$ cat src/rtl/uart_pkg.sv
// uart_pkg: shared sequencer state, bit-period width and default bit-period helper
package uart_pkg;
  localparam int BIT_PERIOD_W = 16;
  typedef enum logic [2:0] {S_IDLE, S_CFG, S_ISSUE, S_WAIT_ACK, S_WAIT_DONE} uart_sched_state_t;
  function automatic logic [BIT_PERIOD_W-1:0] default_bit_period(input int unsigned clk_freq, input int unsigned baud_rate);
    int unsigned p;
    p = clk_freq / baud_rate - 1;
    return p[BIT_PERIOD_W-1:0];
  endfunction
endpackage

$ cat src/rtl/uart_tx_scheduler_fifo.sv
// uart_byte_fifo: power-of-two byte FIFO with occupancy level and combinational head
module uart_byte_fifo #(
  parameter int DEPTH = 8,
  localparam int AW = $clog2(DEPTH)
) (
  input  logic          clk,
  input  logic          rst_n,
  input  logic          push_i,
  input  logic [7:0]    data_i,
  input  logic          pop_i,
  output logic [7:0]    data_o,
  output logic [AW:0]   level_o,
  output logic          full_o,
  output logic          empty_o
);
  logic [7:0] mem_q [DEPTH];
  logic [AW-1:0] wr_q, wr_d, rd_q, rd_d;
  logic [AW:0] level_q, level_d;
  logic push_ok, pop_ok;
  assign full_o  = level_q == (AW+1)'(DEPTH);
  assign empty_o = level_q == '0;
  assign level_o = level_q;
  assign data_o  = mem_q[rd_q];
  assign push_ok = push_i && !full_o;
  assign pop_ok  = pop_i && !empty_o;
  always_comb begin
    wr_d    = push_ok ? wr_q + AW'(1) : wr_q;
    rd_d    = pop_ok ? rd_q + AW'(1) : rd_q;
    level_d = level_q + (AW+1)'(push_ok) - (AW+1)'(pop_ok);
  end
  always_ff @(posedge clk or negedge rst_n) begin
    if (!rst_n) begin
      wr_q    <= '0;
      rd_q    <= '0;
      level_q <= '0;
    end else begin
      wr_q    <= wr_d;
      rd_q    <= rd_d;
      level_q <= level_d;
    end
  end
  always_ff @(posedge clk) begin
    if (push_ok) mem_q[wr_q] <= data_i;
  end
endmodule

$ cat src/rtl/uart_tx_scheduler.sv
// uart_tx_scheduler: round-robin byte arbiter, TX FIFO and frame sequencer for the UART core
module uart_tx_scheduler
  import uart_pkg::*;
#(
  parameter int NUM_REQ     = 2,
  parameter int FIFO_DEPTH  = 8,
  parameter int CLK_FREQ    = 50000000,
  parameter int BAUD_RATE   = 115200,
  parameter int ACK_TIMEOUT = 4
) (
  input  logic                          clk,
  input  logic                          rst_n,
  input  logic [NUM_REQ-1:0]            req_valid_i,
  input  logic [8*NUM_REQ-1:0]          req_data_i,
  output logic [NUM_REQ-1:0]            req_ready_o,
  input  logic                          cfg_wr_i,
  input  logic [BIT_PERIOD_W-1:0]       cfg_bit_period_i,
  output logic                          cfg_pending_o,
  output logic [$clog2(FIFO_DEPTH):0]   fifo_level_o,
  output logic                          fifo_full_o,
  output logic                          fifo_empty_o,
  output logic                          idle_o,
  output logic                          ack_err_o,
  output logic                          tx_en_o,
  output logic [7:0]                    tx_data_o,
  input  logic                          tx_busy_i,
  output logic                          wr_bit_period_o,
  output logic [BIT_PERIOD_W-1:0]       bit_period_o
);
  localparam int PW = NUM_REQ > 1 ? $clog2(NUM_REQ) : 1;
  localparam int CW = $clog2(ACK_TIMEOUT + 1);
  localparam logic [BIT_PERIOD_W-1:0] DEFAULT_BP = default_bit_period(CLK_FREQ, BAUD_RATE);
  uart_sched_state_t state_q, state_d;
  logic [PW-1:0] ptr_q, ptr_d, gnt_idx, idx;
  logic [NUM_REQ-1:0] gnt;
  logic found, push, pop, cfg_apply;
  logic [7:0] push_data, head;
  logic [CW-1:0] cnt_q, cnt_d;
  logic pend_q, pend_d, err_q, err_d, tx_en_q, tx_en_d, wr_bp_q, wr_bp_d;
  logic [7:0] tx_data_q, tx_data_d;
  logic [BIT_PERIOD_W-1:0] shadow_q, shadow_d, bp_q, bp_d;
  // First valid requester at or after the pointer; nothing is granted while full
  always_comb begin
    gnt       = '0;
    gnt_idx   = ptr_q;
    found     = 1'b0;
    idx       = '0;
    push_data = '0;
    for (int i = 0; i < NUM_REQ; i++) begin
      idx = PW'((int'(ptr_q) + i) % NUM_REQ);
      if (!found && !fifo_full_o && req_valid_i[idx]) begin
        found     = 1'b1;
        gnt[idx]  = 1'b1;
        gnt_idx   = idx;
        push_data = req_data_i[{idx, 3'b000} +: 8];
      end
    end
    push  = found;
    ptr_d = push ? PW'((int'(gnt_idx) + 1) % NUM_REQ) : ptr_q;
  end
  assign req_ready_o = gnt;
  uart_byte_fifo #(.DEPTH(FIFO_DEPTH)) u_fifo (
    .clk     (clk),
    .rst_n   (rst_n),
    .push_i  (push),
    .data_i  (push_data),
    .pop_i   (pop),
    .data_o  (head),
    .level_o (fifo_level_o),
    .full_o  (fifo_full_o),
    .empty_o (fifo_empty_o)
  );
  always_comb begin
    state_d   = state_q;
    tx_en_d   = 1'b0;
    tx_data_d = tx_data_q;
    wr_bp_d   = 1'b0;
    bp_d      = bp_q;
    cnt_d     = cnt_q;
    err_d     = err_q;
    pop       = 1'b0;
    cfg_apply = 1'b0;
    case (state_q)
      S_IDLE: begin
        if (!tx_busy_i && pend_q) state_d = S_CFG;
        else if (!tx_busy_i && !fifo_empty_o) begin
          tx_data_d = head;
          tx_en_d   = 1'b1;
          pop       = 1'b1;
          state_d   = S_ISSUE;
        end
      end
      S_CFG: begin
        bp_d      = shadow_q;
        wr_bp_d   = 1'b1;
        cfg_apply = 1'b1;
        state_d   = S_IDLE;
      end
      S_ISSUE: begin
        cnt_d   = '0;
        state_d = S_WAIT_ACK;
      end
      S_WAIT_ACK: begin
        if (tx_busy_i) state_d = S_WAIT_DONE;
        else begin
          cnt_d = cnt_q + CW'(1);
          if (cnt_q + CW'(1) == CW'(ACK_TIMEOUT)) begin
            err_d   = 1'b1;
            state_d = S_IDLE;
          end
        end
      end
      S_WAIT_DONE: state_d = tx_busy_i ? S_WAIT_DONE : S_IDLE;
      default: state_d = S_IDLE;
    endcase
    // A write landing on the apply cycle stays pending for another apply
    pend_d   = cfg_wr_i | (pend_q & ~cfg_apply);
    shadow_d = cfg_wr_i ? cfg_bit_period_i : shadow_q;
  end
  always_ff @(posedge clk or negedge rst_n) begin
    if (!rst_n) begin
      state_q   <= S_IDLE;
      ptr_q     <= '0;
      cnt_q     <= '0;
      pend_q    <= 1'b0;
      err_q     <= 1'b0;
      tx_en_q   <= 1'b0;
      tx_data_q <= '0;
      wr_bp_q   <= 1'b0;
      bp_q      <= DEFAULT_BP;
      shadow_q  <= '0;
    end else begin
      state_q   <= state_d;
      ptr_q     <= ptr_d;
      cnt_q     <= cnt_d;
      pend_q    <= pend_d;
      err_q     <= err_d;
      tx_en_q   <= tx_en_d;
      tx_data_q <= tx_data_d;
      wr_bp_q   <= wr_bp_d;
      bp_q      <= bp_d;
      shadow_q  <= shadow_d;
    end
  end
  assign cfg_pending_o   = pend_q;
  assign ack_err_o       = err_q;
  assign tx_en_o         = tx_en_q;
  assign tx_data_o       = tx_data_q;
  assign wr_bit_period_o = wr_bp_q;
  assign bit_period_o    = bp_q;
  assign idle_o          = fifo_empty_o && !pend_q && state_q == S_IDLE && !tx_busy_i;
endmodule
$ cat config.mk
export PLATFORM = asap7
export DESIGN_NAME = uart_tx_scheduler
export DESIGN_NICKNAME = d
export VERILOG_FILES = /design/src/rtl/uart_pkg.sv /design/src/rtl/uart_tx_scheduler_fifo.sv /design/src/rtl/uart_tx_scheduler.sv
export SDC_FILE = /design/constraint.sdc
export NUM_CORES = 1
export LEC_CHECK = 0
export ABC_CLOCK_PERIOD_IN_PS = 755
export BUFFER_PORTS_ARGS = -buffer_cell BUFx2_ASAP7_75t_R
export CORE_AREA = 1.2 1.2 19.3 10.5
export CORNER = WC
export DETAILED_ROUTE_END_ITERATION = 8
export DIE_AREA = 0 0 20.5 11.7
export PLACE_DENSITY_LB_ADDON = 0.05
export SYNTH_ARGS = -nofsm -noshare
export SYNTH_HDL_FRONTEND = slang
export SYNTH_HIERARCHICAL = 1
export SYNTH_MINIMUM_KEEP_SIZE = 0
export SYNTH_SLANG_ARGS = --single-unit
export TNS_END_PERCENT = 30
$ cat constraint.sdc
# times in ps, capacitances in fF
create_clock -name clk -period 755 [get_ports clk]
set_input_delay 75.5 -clock clk [delete_from_list [all_inputs] [get_ports clk]]
set_output_delay 75.5 -clock clk [all_outputs]
set_load 2 [all_outputs]
Word level (Yosys, flattened, before mapping):

Memories as Yosys holds them, arrays and structs flattened. A register that Yosys moved wholly into a read port is not among the register bits.
Cells that the tools add are included.
Widths: inputs -> output; s select.

* bits in read-only memories: 0
* bits in latches: 0
* word-level logic and storage cells: 95
* bits in registers: 53
* input port bits: 38
* bits in writable memories: 64
* memories: 1
* output and inout port bits: 37

Memories
* u_fifo.mem_q: depth 8, width 8, read ports 1, clocked after memory_dff 1, write ports 1, RTL line uart_tx_scheduler_fifo.sv:16 `logic [7:0] mem_q [DEPTH];`

* divide/modulo/power cells: 0
* equality and inequality tests: 9
* add/subtract/negate cells: 7
* bitwise operators: 6
* multiply operators: 0
* shift operators: 2
* reductions and logical operators: 25
* mux-type cells: 29
* magnitude comparators: 4

Operators with widths (number)
* $shiftx 16x5->8: 2
* $mux 3: 6
* $mux 8: 2
* $mux 1: 15
* $logic_and 1x1->1: 12
* $pmux 3 s4: 1
* $add 3x1->3 const B: 3
* $eq 3x2->1 const B: 2
* $eq 3x3->1 const B: 2
* $logic_not 1->1: 6
* $ne 3x3->1 const B: 2
* $pmux 3 s2: 1
* $reduce_and 3->1: 2
* $add 4x1->4: 1
* $eq 4x4->1 const B: 1
* $logic_not 4->1: 1
* $lt 1x2->1 const B: 2
* $mux 2: 2
* $reduce_and 2->1: 2
* $sub 4x1->4: 1
* $eq 3x1->1 const B: 1
* $logic_not 3->1: 1
* $not 1->1: 3
* $add 1x1->1 const B: 2
* other kinds (7): 9

Logic depth before layout (Yosys ltp):

Gate-level depths: netlist (run 1).

* depth after elaboration: 11
* gate-level depth with buffers: 13
* mapped depth without buffers: 11

By module:

Netlist (run 1), hierarchy kept.

By module, submodules not included
* uart_byte_fifo: area an instance 54.325 µm², times used 1, seq. area each 22.453 µm², cells an instance 424
* uart_tx_scheduler: area an instance 34.044 µm², times used 1, seq. area each 19.333 µm², cells an instance 227

Worst setup path after synthesis (run 1):

Ideal clock, no wire load.

* path type: register to register
* start: register u_fifo.level_q[1], in the netlist u_fifo/level_o[1]
* end: register u_fifo.level_q[2], in the netlist u_fifo/level_o[2]
* clock period less this slack: 606.7 ps
* setup time: 34.3 ps
* arrival: 572.4 ps
* stages on the path, launching flop included: 14
* buffers on the path: 2
* data required time: 720.7 ps
* path slack: 148.3 ps
* cells stage by stage: DFFASRHQNx1 -> BUFx6f -> AND3x1 -> AND2x2 -> INVx1 -> OA21x2 -> INVx1 -> AO21x1 -> OA211x2 -> BUFx3 -> OAI21x1 -> FAx1 -> XNOR2x2 -> XNOR2x2

* cells in the longest elaborated chain, start to end: 11
* elaborated cells on any way between the ends: 18
* those cells by class: 2 x add/sub; 1 x eq/ne; 5 x mux; 10 x reduce/logical

RTL lines
* start, declared: RTL line uart_tx_scheduler_fifo.sv:18 `logic [AW:0] level_q, level_d;`
* start signal, assigned: RTL line uart_tx_scheduler_fifo.sv:39 `level_q <= level_d;`
* $eq 4x4->1 (*): RTL line uart_tx_scheduler_fifo.sv:20 `assign full_o = level_q == (AW+1)'(DEPTH);`
* via fifo_full_o: RTL line uart_tx_scheduler.sv:20 `output logic fifo_full_o,`
* $logic_not 1->1 (*): RTL line uart_tx_scheduler.sv:51 `if (!found && !fifo_full_o && req_valid_i[idx]) begin`
* $logic_and 1x1->1: RTL line uart_tx_scheduler.sv:51
* $mux 1: RTL line uart_tx_scheduler.sv:51
* $logic_not 1->1: RTL line uart_tx_scheduler.sv:51
* $logic_and 1x1->1 (2 in a row): RTL line uart_tx_scheduler.sv:51
* $mux 1 (*): RTL line uart_tx_scheduler.sv:51
* via found: RTL line uart_tx_scheduler.sv:36 `logic found, push, pop, cfg_apply;`
* $logic_and 1x1->1 (*): RTL line uart_tx_scheduler_fifo.sv:24 `assign push_ok = push_i && !full_o;`
* $add 4x1->4 (*): RTL line uart_tx_scheduler_fifo.sv:29 `level_d = level_q + (AW+1)'(push_ok) - (AW+1)'(pop_ok);`
* $sub 4x1->4 (*): RTL line uart_tx_scheduler_fifo.sv:29
* via u_fifo.level_d[2]: RTL line uart_tx_scheduler_fifo.sv:18

Mark *: on every way through the listed nets, which the timed path passes. The rest lies on a longest branch.
A chain may end at the register's enable or synchronous reset.

Worst setup path in the final report (run 1):

* start: register u_fifo.level_q[0], in the netlist u_fifo/level_o[0]
* end: register u_fifo.level_q[2], in the netlist u_fifo/level_o[2]

* elaborated cells on any way between the ends: 18
* those cells by class: 2 x add/sub; 1 x eq/ne; 5 x mux; 10 x reduce/logical

RTL lines
* $logic_not 4->1: RTL line uart_tx_scheduler_fifo.sv:21 `assign empty_o = level_q == '0;`
* $logic_not 1->1: RTL line uart_tx_scheduler.sv:86 `else if (!tx_busy_i && !fifo_empty_o) begin`
* $logic_and 1x1->1: RTL line uart_tx_scheduler.sv:86
* $mux 1: RTL line uart_tx_scheduler.sv:86
* $mux 1: RTL line uart_tx_scheduler.sv:85 `if (!tx_busy_i && pend_q) state_d = S_CFG;`
* $mux 1: RTL line uart_tx_scheduler.sv:83 `case (state_q)`
* via pop: RTL line uart_tx_scheduler.sv:36
* $logic_and 1x1->1: RTL line uart_tx_scheduler_fifo.sv:25 `assign pop_ok = pop_i && !empty_o;`
* $sub 4x1->4: RTL line uart_tx_scheduler_fifo.sv:29
* via u_fifo.level_d[2]: RTL line uart_tx_scheduler_fifo.sv:18

The timed path passes the listed nets, and every way through them passes these cells.

==> results of run 1 <==
cell usage in the layout, fill, tap and decap left out, drive strengths merged:
cell type / synthesis / final
BUF: 37 / 118
INV: 107 / 117
AO21: 77 / 77
NAND2: 69 / 69
DFFHQN: 64 / 64
DFFASRHQN: 61 / 61
TIEHI: 2 / 61
AND3: 45 / 45
OA21: 42 / 42
OA211: 38 / 38
NOR2: 21 / 21
AND2: 18 / 18
OR4: 18 / 18
AND4: 11 / 11
OR3: 9 / 9
AO22: 8 / 8
XNOR2: 7 / 7
OAI21: 6 / 6
CKINVDC: 0 / 3
AOI21: 2 / 2
AO32: 2 / 2
OR2: 2 / 2
OR5: 1 / 1
OAI22: 1 / 1
NAND3: 1 / 1
AO211: 1 / 1
FA: 1 / 1
Yosys cell counts, types with 3 or more instances:
master / instances
BUFx3: 9
AO21x1: 44
AND3x1: 44
OA21x2: 42
AO22x1: 8
NAND2x1: 66
DFFHQNx1: 64
OR4x1: 18
NAND2x2: 3
OAI21x1: 6
INVx1: 103
OR3x1: 8
NOR2x1: 21
BUFx2: 16
BUFx6f: 10
XNOR2x2: 5
DFFASRHQNx1: 61
AND2x2: 18
AO21x2: 33
AND4x1: 10
OA211x2: 38
state kept, by name, indices dropped and copies added, names as in the netlist, 3 cells and up:
name	flops
bit_period_o	16
cnt_q	3
shadow_q	16
state_q	3
tx_data_o	8
u_fifo/level_o	4
u_fifo/mem_q	64
u_fifo/rd_q	3
u_fifo/wr_q	3
power groups by stage:
stage          Combinational [mW]  Sequential (mW)  Clock (mW)
6_report                    0.353            0.301       0.160
2_1_floorplan               0.319            0.292           0
4_1_cts                     0.353            0.301       0.162
5_1_grt                     0.372            0.305       0.167
3_3_place_gp                0.348            0.305           0
3_5_place_dp                0.350            0.305           0
critical path: stages (launching register included):
cell,delay (ps)
DFFASRHQNx1,137
AND4x2,62
OR5x1,116
INVx4,51
INVx1,26
OR2x2,48
OA211x2,59
OAI21x1,24
FAx1,32
XNOR2x2,47
XNOR2x2,42
worst paths after layout:
path | cells after the start | slack (ps) | endpoint
max in group asynchronous | 3 | 557 | shadow_q[8]
hold reg to reg | 1 | 82 | ack_err_o
setup / recovery | 10 | 79 | u_fifo/level_o[2]
hold / removal | 2 | 4 | ptr_q
setup reg to reg | 10 | 79 | u_fifo/level_o[2]
min in group clk | 3 | 8 | shadow_q[11]
layer usage:
metal  track usage, %  vias up  routed length (um)
M5               2.17        0                  44
M4               3.63       51                 201
M3               16.8      357                 800
M6                  0        0                   0
M1                  -     2377                   -
M2               22.8     3379                 733
M7                  0        -                   0
through the flow:
step	power, mW	setup WS, ps	instances	hold slack (ps)
final	0.815	79.0	870	4.48
after global routing	0.844	63.5	870	2.38
after CTS	0.815	81.6	870	4.04
after detailed placement	0.655	83.4	821	82.4
after global placement	0.653	88.8	821	82.1
after floorplan	0.611	148	710	32.7
cells by family (layout without fill, tap and decap cells):
kind of cell	count (synthesis)	count (layout)	synth area share, %
buffers and inverters	144	238	9.70
AOI/OAI and AO/OA	177	177	21.0
other	2	61	0.0990
xor gates and xnor gates	7	7	1.30
adders and majority gates	1	1	0.231
DFF	125	125	47.3
and+or+nand+nor	195	195	20.4
area by class of cell:
cell class	count	area share (%)
clock buffers	19	3.70
inverters	107	4.69
repair buffers	99	7.17
multi-input cells	380	37.2
well taps	66	1.89
clock inverters	13	1.83
flip-flops and latches	125	40.9
tie cells	61	2.61
==> results.txt, run 1 <==
Psw: 0.294 mW
Outcome: complete, no violations
Static Leak: 1050 nW
Setup crit end kind: register
Slew Limit Headroom: 19.6%
Core Area: 161 um^2
Combinational fraction of design power: 43.4%
Period minus WS final: 676 ps
Hpwl dp: 1230 um
Reg2Reg Launch Point: u_fifo/level_o[0]
Startpoint Class: register
Mapped Avg Cell Area: 0.136 um^2
Ys async rst share: 48.8%
Type of the worst setup path: reg2reg
TritonCTS clock tree: built
Root buffer cell: BUFx4
Multi-input gate area: 37.9 um^2
Sw Ratio: 36.1%
DR pass1 iterations: 4
Maximum vdd drop: 2.61 mV
Ranking of synthesized cells by area: DFFASRHQNx1 (26%), DFFHQNx1 (21%), NAND2x1 (6.5%)
Overflow after GRT: 0
Max Slew Vio Count: 0
Yosys warns: 33
Worst-case clock buffer depth: 2
Start point of the critical path: u_fifo/level_o[0]
Design area: 102 um^2
Final setup fails: 0
Sequential fraction of the synthesis area: 47.3%
Critical Path AT: 772 ps
Core Util, Final: 63.5%
Global-route wire length before repair: 2830 um
Placement Rows: 33
Hold Vio Cnt, Final: 0
Area of the mapped netlist: 88.4 um^2
PortBufs: 74
Num CTS Buffers: 17
N_diodes: 0
Data required, critical path: 851 ps
F_max: 1480 MHz
Htree depth: 4
CTS clk-pin slew, worst paths: 24 ps
Total global routing track utilization: 9.24%
Internal: 0.520 mW
# IOs: 75
Worst-margin pin slew: 257 ps
Synth cell types: 39
Die Ht: 11.7 um
Max cap viols: 0
Clk Latency, worst-skew pair: 123 ps
Clock power share: 19.7%
Power Density: 7980 mW/mm^2
DP Area: 95.2 um^2
Reg power frac: 37.0%
Post-CTS setup buffer count: 0
Total Nets Final: 830
Clock skew: 9.30 ps
Initial core utilization: 55.0%
Cells after synthesis: 651
Vias per inst: 7.09
Sink Count: 125
Synthesized flop and latch total: 125
Layout cell share with drive strength beyond 1: 35.0%
Hold_buf cts: 17
Most used DFF post-synth: DFFHQNx1
DRT Wirelength: 1780 um
Synth top area share: 26.2%
CP Max Fanout: 16
Routed len/inst: 2.05 um
Setup TNS: 0 ps
Resize count post-CTS: 0
Routed Antenna Nets: 0
DR iter-0 viols: 138
Detailed-route via count: 6164
Period utilisation layout: 89.5%
RSZ-0062 raised after global routing: false
# DRC: 0
Die area: 240 um^2
Die width: 20.5 um
Largest net degree at the start of global routing: 49
Filler cells: 873
GP Congestion: 0.578
Number of global-route vias before repair: 5588
Synth area leader: DFFASRHQNx1
Area growth syn-to-layout: 15.5%
Hold Path Class: in2async
FF/Latch Area: 41.8 um^2
No activity file was read; power rests on OpenSTA's default activity.
==> run 2, diff against run 1 <==
--- a/config.mk
+++ b/config.mk
@@ -7,5 +7,5 @@
 export LEC_CHECK = 0
 export ABC_CLOCK_PERIOD_IN_PS = 755
-export BUFFER_PORTS_ARGS = -buffer_cell BUFx2_ASAP7_75t_R
+export BUFFER_PORTS_ARGS = -buffer_cell BUFx4_ASAP7_75t_R
 export CORE_AREA = 1.2 1.2 19.3 10.5
 export CORNER = WC
==> constraint.sdc (replaced) <==
# times in ps, capacitances in fF
create_clock -name clk -period 755 [get_ports clk]
set_input_delay 0 -clock clk [delete_from_list [all_inputs] [get_ports clk]]
set_output_delay 0 -clock clk [all_outputs]
set_load 2 [all_outputs]
==> run 2 against run 1 <==
Sequential power about the same. Die area unchanged. Wire length increased by 8.5%. Via count increased by 6.0%. Maximum frequency decreased by 0.11%. Register-to-register slack about the same. Highest routed layer unchanged.
==> results.txt, run 2 (same netlist as run 1, synthesis figures left out) <==
Pre-CTS setup slack: 78.6 ps (-4.85 ps)
RSZ-0062 raised after global routing: false
Most common cell after layout, fill and taps aside: INVx1
F_max: 1480 MHz (-0.11%)
Sink Count: 125 (unchanged)
Slew Limit Headroom: 20.1% (+0.52 points)
GP Congestion: 0.593 (+2.5%)
Setup TNS: 0 ps (unchanged)
Num CTS Buffers: 17 (unchanged)
Period utilisation layout: 89.6% (+0.10 points)
Core Area: 161 um^2 (unchanged)
Max Slew Vio Count: 0 (unchanged)
Overflow after GRT: 0 (unchanged)
Hold slack: 2.54 ps (-1.94 ps)
# IOs: 75 (unchanged)
Final setup fails: 0 (unchanged)
Type of the worst setup path: reg2reg
Hold Path Class: in2reg
N_diodes: 0 (unchanged)
DR iter-0 viols: 187 (+36%)
Placement Rows: 33 (unchanged)
Final Worst Setup Slack: 78.2 ps (-0.766 ps)
Layout cell share with drive strength beyond 1: 40.4% (+5.5 points)
Largest Register: u_fifo/mem_q
Number of global-route vias before repair: 5946 (+6.4%)
Die area: 240 um^2 (unchanged)
Max reg flops: 64 (unchanged)
Worst path bufs/invs: 2 (unchanged)
Post-CTS setup buffer count: 0 (unchanged)
Die Ht: 11.7 um (unchanged)
Die width: 20.5 um (unchanged)
Detailed-route via count: 6536 (+6.0%)
Total Nets Final: 904 (+8.9%)
Maximum vdd drop: 2.53 mV (-2.8%)
CP Max Fanout: 16 (unchanged)
Data required, critical path: 853 ps (+2 ps)
Crit path top cell by count: XNOR2x2
Hold_buf cts: 88 (+71)
Vias per inst: 6.92 (-2.3%)
Most frequent cells in the layout: INVx1 (103), BUFx2 (95), BUFx4 (75)
Critical Path Max Stage Delay: 144 ps (+7 ps)
# DRC: 0 (unchanged)
Largest delay share family, worst path: simple AND/OR/NAND/NOR gates
Clk Latency, worst-skew pair: 125 ps (+2 ps)
DRT Wirelength: 1930 um (+8.5%)
Period minus WS final: 677 ps (+0.766 ps)
Critical path's slowest cell: DFFASRHQNx1
DR pass1 iterations: 5 (+1)
Root buffer cell: BUFx4
Routed Antenna Nets: 0 (unchanged)
Outcome: complete, no violations
Global-route wire length before repair: 3040 um (+7.7%)
CTS clk-pin slew, worst paths: 23 ps (about the same)
Filler cells: 819 (-6.2%)
Worst-margin pin slew: 256 ps (-1.65 ps)
Power Density: 7630 mW/mm^2 (-4.4%)
Hpwl dp: 1250 um (+2.0%)
Startpoint Class: register
Hold Vio Cnt, Final: 0 (unchanged)
TritonCTS clock tree: built
Routed len/inst: 2.05 um (about the same)
Critical Path AT: 775 ps (+3 ps)
Clock skew: 9.92 ps (+0.621 ps)
Area growth syn-to-layout: 23.7%
Setup crit end kind: register
Htree depth: 4 (unchanged)
Worst-case clock buffer depth: 2 (unchanged)
CP Cell Sequence: AND4x2, OR5x1, INVx4, INVx1, OR2x2, OA211x2, OAI21x1, FAx1, XNOR2x2, XNOR2x2
Largest net degree at the start of global routing: 44 (-10%)
Static Leak: 1180 nW (+13%)
Total global routing track utilization: 10.1% (+0.83 points)
Initial core utilization: 55.0% (unchanged)
Max cap viols: 0 (unchanged)
PortBufs: 74 (unchanged)
## run 2: changes by cell type in the layout (fill, tap and decap cells not counted)
cell,change
BUFx2,-1
BUFx6f,+1
BUFx4,+74
INVx5,+1
CKINVDCx5p33,-1
INVx3,+1
INVx6,+1
INVx4,-1
BUFx10,-1
## run 2: path summary, 6_finish.rpt
check | from | end | slack, ps | cells past startpoint
setup reg to reg | u_fifo/level_o[2] | u_fifo/level_o[2] | 78 | 10
hold / removal | req_data_i[3] | u_fifo/mem_q[0][3] | 3 | 3
max in group asynchronous | rst_n | bit_period_o[0] | 649 | 6
hold reg to reg | ack_err_o | ack_err_o | 81 | 1
min in group asynchronous | rst_n | u_fifo/rd_q[1] | 13 | 6
setup / recovery | u_fifo/level_o[2] | u_fifo/level_o[2] | 78 | 10
## run 2: layer usage
layer | track usage [%] | part of all wire [%] | routed length [um] | up-vias
M5 | 2.23 | 2.4 | 46 | 0
M2 | 24.7 | 40 | 766 | 3552
M4 | 3.88 | 12 | 232 | 48
M6 | 0 | 0 | 0 | 0
M7 | 0 | 0 | 0 | -
M1 | - | - | - | 2523
M3 | 18.6 | 46 | 886 | 413
## run 2: through the flow
step / total power [mW] / instances / instance area [um^2] / util, %
2_1_floorplan: 0.611 / 710 / 91.0 / -
3_3_place_gp: 0.667 / 820 / 97.2 / 60.5
3_5_place_dp: 0.669 / 820 / 97.2 / 60.5
4_1_cts: 0.832 / 940 / 109 / 67.9
5_1_grt: 0.863 / 944 / 109 / 68.0
6_report: 0.834 / 944 / 109 / 68.0
## run 2: cell type report
cell class,instances,area (um^2),area share [%]
Clock inverter,14,1.75,1.60
Timing Repair Buffer,173,14.9,13.7
Inverter,107,4.78,4.37
Sequential cell,125,41.8,38.2
Tap cell,66,1.92,1.76
Tie cell,61,2.67,2.44
Multi-Input combinational cell,380,37.9,34.7
Clock buffer,18,3.57,3.27
## run 2: where the power goes
part           internal (mW)  switching, mW
registers              0.258         0.0452
logic                  0.191          0.182
clock network         0.0857         0.0716
## run 2: worst reg2reg max path: stages, from the launching register on
cell and delay (ps):
DFFASRHQNx1 144, AND4x2 63, OR5x1 115, INVx4 51, INVx1 27, OR2x2 47
OA211x2 58, OAI21x1 24, FAx1 32, XNOR2x2 47, XNOR2x2 43
==> run 3, diff against run 2 <==
ABC_CLOCK_PERIOD_IN_PS = 570   (was 755)
CORE_AREA = 1 1 19.4 10.5   (was 1.2 1.2 19.3 10.5)
DIE_AREA = 0 0 20.4 11.5   (was 0 0 20.5 11.7)
SKIP_CTS_REPAIR_TIMING = 1   (was unset)
clock period = 570 ps   (was 755 ps; I/O delays follow)
==> run 3 against run 2 <==
Count of clock-buffer cells in the layout rose by 6. Clock skew fell by 1.8 ps. Non-clock buffer count grew 17. Maximum frequency increased by 22%. Critical path depth is the same. Via count increased by 1.5%. Sequential power is 27% higher. Combinational power is 39% higher. Setup slack worse by 61 ps. Wire length shrank 0.16%. First-iteration DRC count decreased by 23%. Register-to-register slack worse by 61 ps. Highest routed layer unchanged.
==> results.txt, run 3 (same netlist as run 1, synthesis figures left out) <==
Power Density: 10500 mW/mm^2 (+37%)
Layout cell share with drive strength beyond 1: 41.9% (+1.5 points)
Hold Vio Cnt, Final: 0 (unchanged)
Design area: 112 um^2 (+2.4%)
Combinational fraction of design power: 44.3% (-0.5 points)
DP Area: 98.4 um^2 (+1.2%)
Reg power frac: 32.9% (-3.5 points)
N_diodes: 0 (unchanged)
Outcome: complete, no violations
Startpoint Class: register
Max reg flops: 64 (unchanged)
Detail Route M3 WL: 862 um (-2.7%)
Routed Antenna Nets: 0 (unchanged)
Slew Limit Headroom: 32.8% (+13 points)
Largest net degree at the start of global routing: 67 (+52%)
Setup crit end kind: register
Detailed-route via count: 6635 (+1.5%)
Type of the worst setup path: reg2reg
# IOs: 75 (unchanged)
Htree depth: 4 (unchanged)
Critical Path AT: 648 ps (-126 ps)
CP Max Fanout: 4 (-12)
Vias per inst: 6.89 (-0.49%)
Hold Path Class: in2reg
Area growth syn-to-layout: 26.7%
GP Congestion: 0.580 (-2.1%)
PortBufs: 74 (unchanged)
Maximum vdd drop: 3.10 mV (+22%)
Worst-case clock buffer depth: 2 (unchanged)
Max cap viols: 0 (unchanged)
Placement Rows: 34 (+3.0%)
DR pass1 iterations: 4 (-1)
Initial core utilization: 52.4% (-2.6 points)
Clock skew: 8.10 ps (-1.82 ps)
RSZ-0062 raised after global routing: false
Wl on M2: 793 um (+3.5%)
Sink Count: 125 (unchanged)
Most common cell after layout, fill and taps aside: BUFx2
Overflow after GRT: 0 (unchanged)
Worst-margin pin slew: 215 ps (-40.5 ps)
Overall power: 1.17 mW (+41%)
Global-route wire length before repair: 2830 um (-7.0%)
Largest Register: u_fifo/mem_q
Period utilisation layout: 96.9% (+7.3 points)
# DRC: 0 (unchanged)
Number of global-route vias before repair: 5553 (-6.6%)
Psw: 0.393 mW (+32%)
Total Nets Final: 921 (+1.9%)
M4 wire length: 227 um (-2.2%)
Sw Ratio: 33.5% (-2.3 points)
Data required, critical path: 666 ps (-187 ps)
Num CTS Buffers: 17 (unchanged)
Die width: 20.4 um (-0.49%)
DR iter-0 viols: 144 (-23%)
Filler cells: 832 (+1.6%)
Hpwl dp: 1230 um (-1.2%)
Most frequent cells in the layout: BUFx2 (112), INVx1 (100), BUFx4 (75)
F_max: 1810 MHz (+22%)
Internal: 0.779 mW (+46%)
Final setup fails: 0 (unchanged)
CTS clk-pin slew, worst paths: 23 ps (about the same)
Core Area: 169 um^2 (+4.9%)
DRT Wirelength: 1930 um (-0.16%)
Period minus WS final: 553 ps (-124 ps)
Clk Latency, worst-skew pair: 123 ps (-2 ps)
Clock power share: 22.8% (+3.9 points)
TritonCTS clock tree: built
Static Leak: 1250 nW (+5.7%)
Max Slew Vio Count: 0 (unchanged)
Die Ht: 11.5 um (-1.7%)
Routed len/inst: 2.00 um (-2.1%)
Die area: 235 um^2 (-2.2%)
Root buffer cell: BUFx4
Total global routing track utilization: 9.52% (-0.54 points)
[run 3: changes by cell type in the layout (fill, tap and decap cells not counted)]
cell	before	now
BUFx24	0	5
INVx1	103	100
CKINVDCx5p33	2	0
INVx2	2	5
BUFx10	17	16
INVx6	2	1
BUFx6f	2	1
BUFx3	2	3
INVx4	3	0
INVx8	0	1
BUFx8	0	2
INVx5	4	3
BUFx2	95	112
[run 3: final timing paths]
path | slack, ps | depth (start not counted) | endpoint | start
max in group asynchronous | 455 | 6 | bit_period_o[4] | rst_n
max | 17 | 10 | u_fifo/level_o[2] | u_fifo/level_o[1]
min | 7 | 3 | u_fifo/mem_q[0][5] | req_data_i[5]
min reg2reg | 82 | 1 | ack_err_o | ack_err_o
max reg2reg | 17 | 10 | u_fifo/level_o[2] | u_fifo/level_o[1]
min in group asynchronous | 8 | 6 | ptr_q | rst_n
[run 3: stage by stage]
step                      hold slack (ps)  utilization (%)  setup slack [ps]  TNS (ps)  std cells
final                                7.13             66.4              17.5         0        963
after global routing                 1.98             66.4              9.54         0        963
after CTS                           -84.9             62.2              18.5         0        867
after detailed placement             47.9             58.4              19.7         0        835
after global placement               47.6             58.4              25.3         0        835
after floorplan                     -42.8                -             -21.6     -21.6        710
[run 3: critical path, stage by stage (launching register included)]
cell         delay [ps]
DFFASRHQNx1         100
AND4x2               40
OR5x1                98
INVx8                20
INVx2                13
OR2x2                43
OA211x2              59
OAI21x1              28
FAx1                 35
XNOR2x2              46
XNOR2x2              43
[run 3: final cells by class]
class	count	area, um^2	area share, %
Inverter	107	4.88	4.36
Tap cell	68	1.98	1.77
Sequential cell	125	41.8	37.3
Timing Repair Buffer	190	16.2	14.5
Clock buffer	24	5.80	5.18
Tie cell	61	2.67	2.38
Clock inverter	8	0.714	0.638
Multi-Input combinational cell	380	37.9	33.9
[run 3: power groups by stage]
stage | Sequential (mW) | Combinational [mW] | Clock, mW
floorplan | 0.387 | 0.423 | 0
global placement | 0.390 | 0.502 | 0
detailed placement | 0.391 | 0.503 | 0
CTS | 0.386 | 0.506 | 0.269
global route | 0.390 | 0.545 | 0.276
finish | 0.386 | 0.520 | 0.268
[run 3: metal layers]
metal | part of all wire, % | vias up | GRT usage [%]
M1 | - | 2557 | -
M4 | 12 | 52 | 3.82
M5 | 2.3 | 0 | 2.27
M3 | 45 | 409 | 16.6
M2 | 41 | 3617 | 24.5
M6 | 0 | 0 | 0
M7 | 0 | - | 0
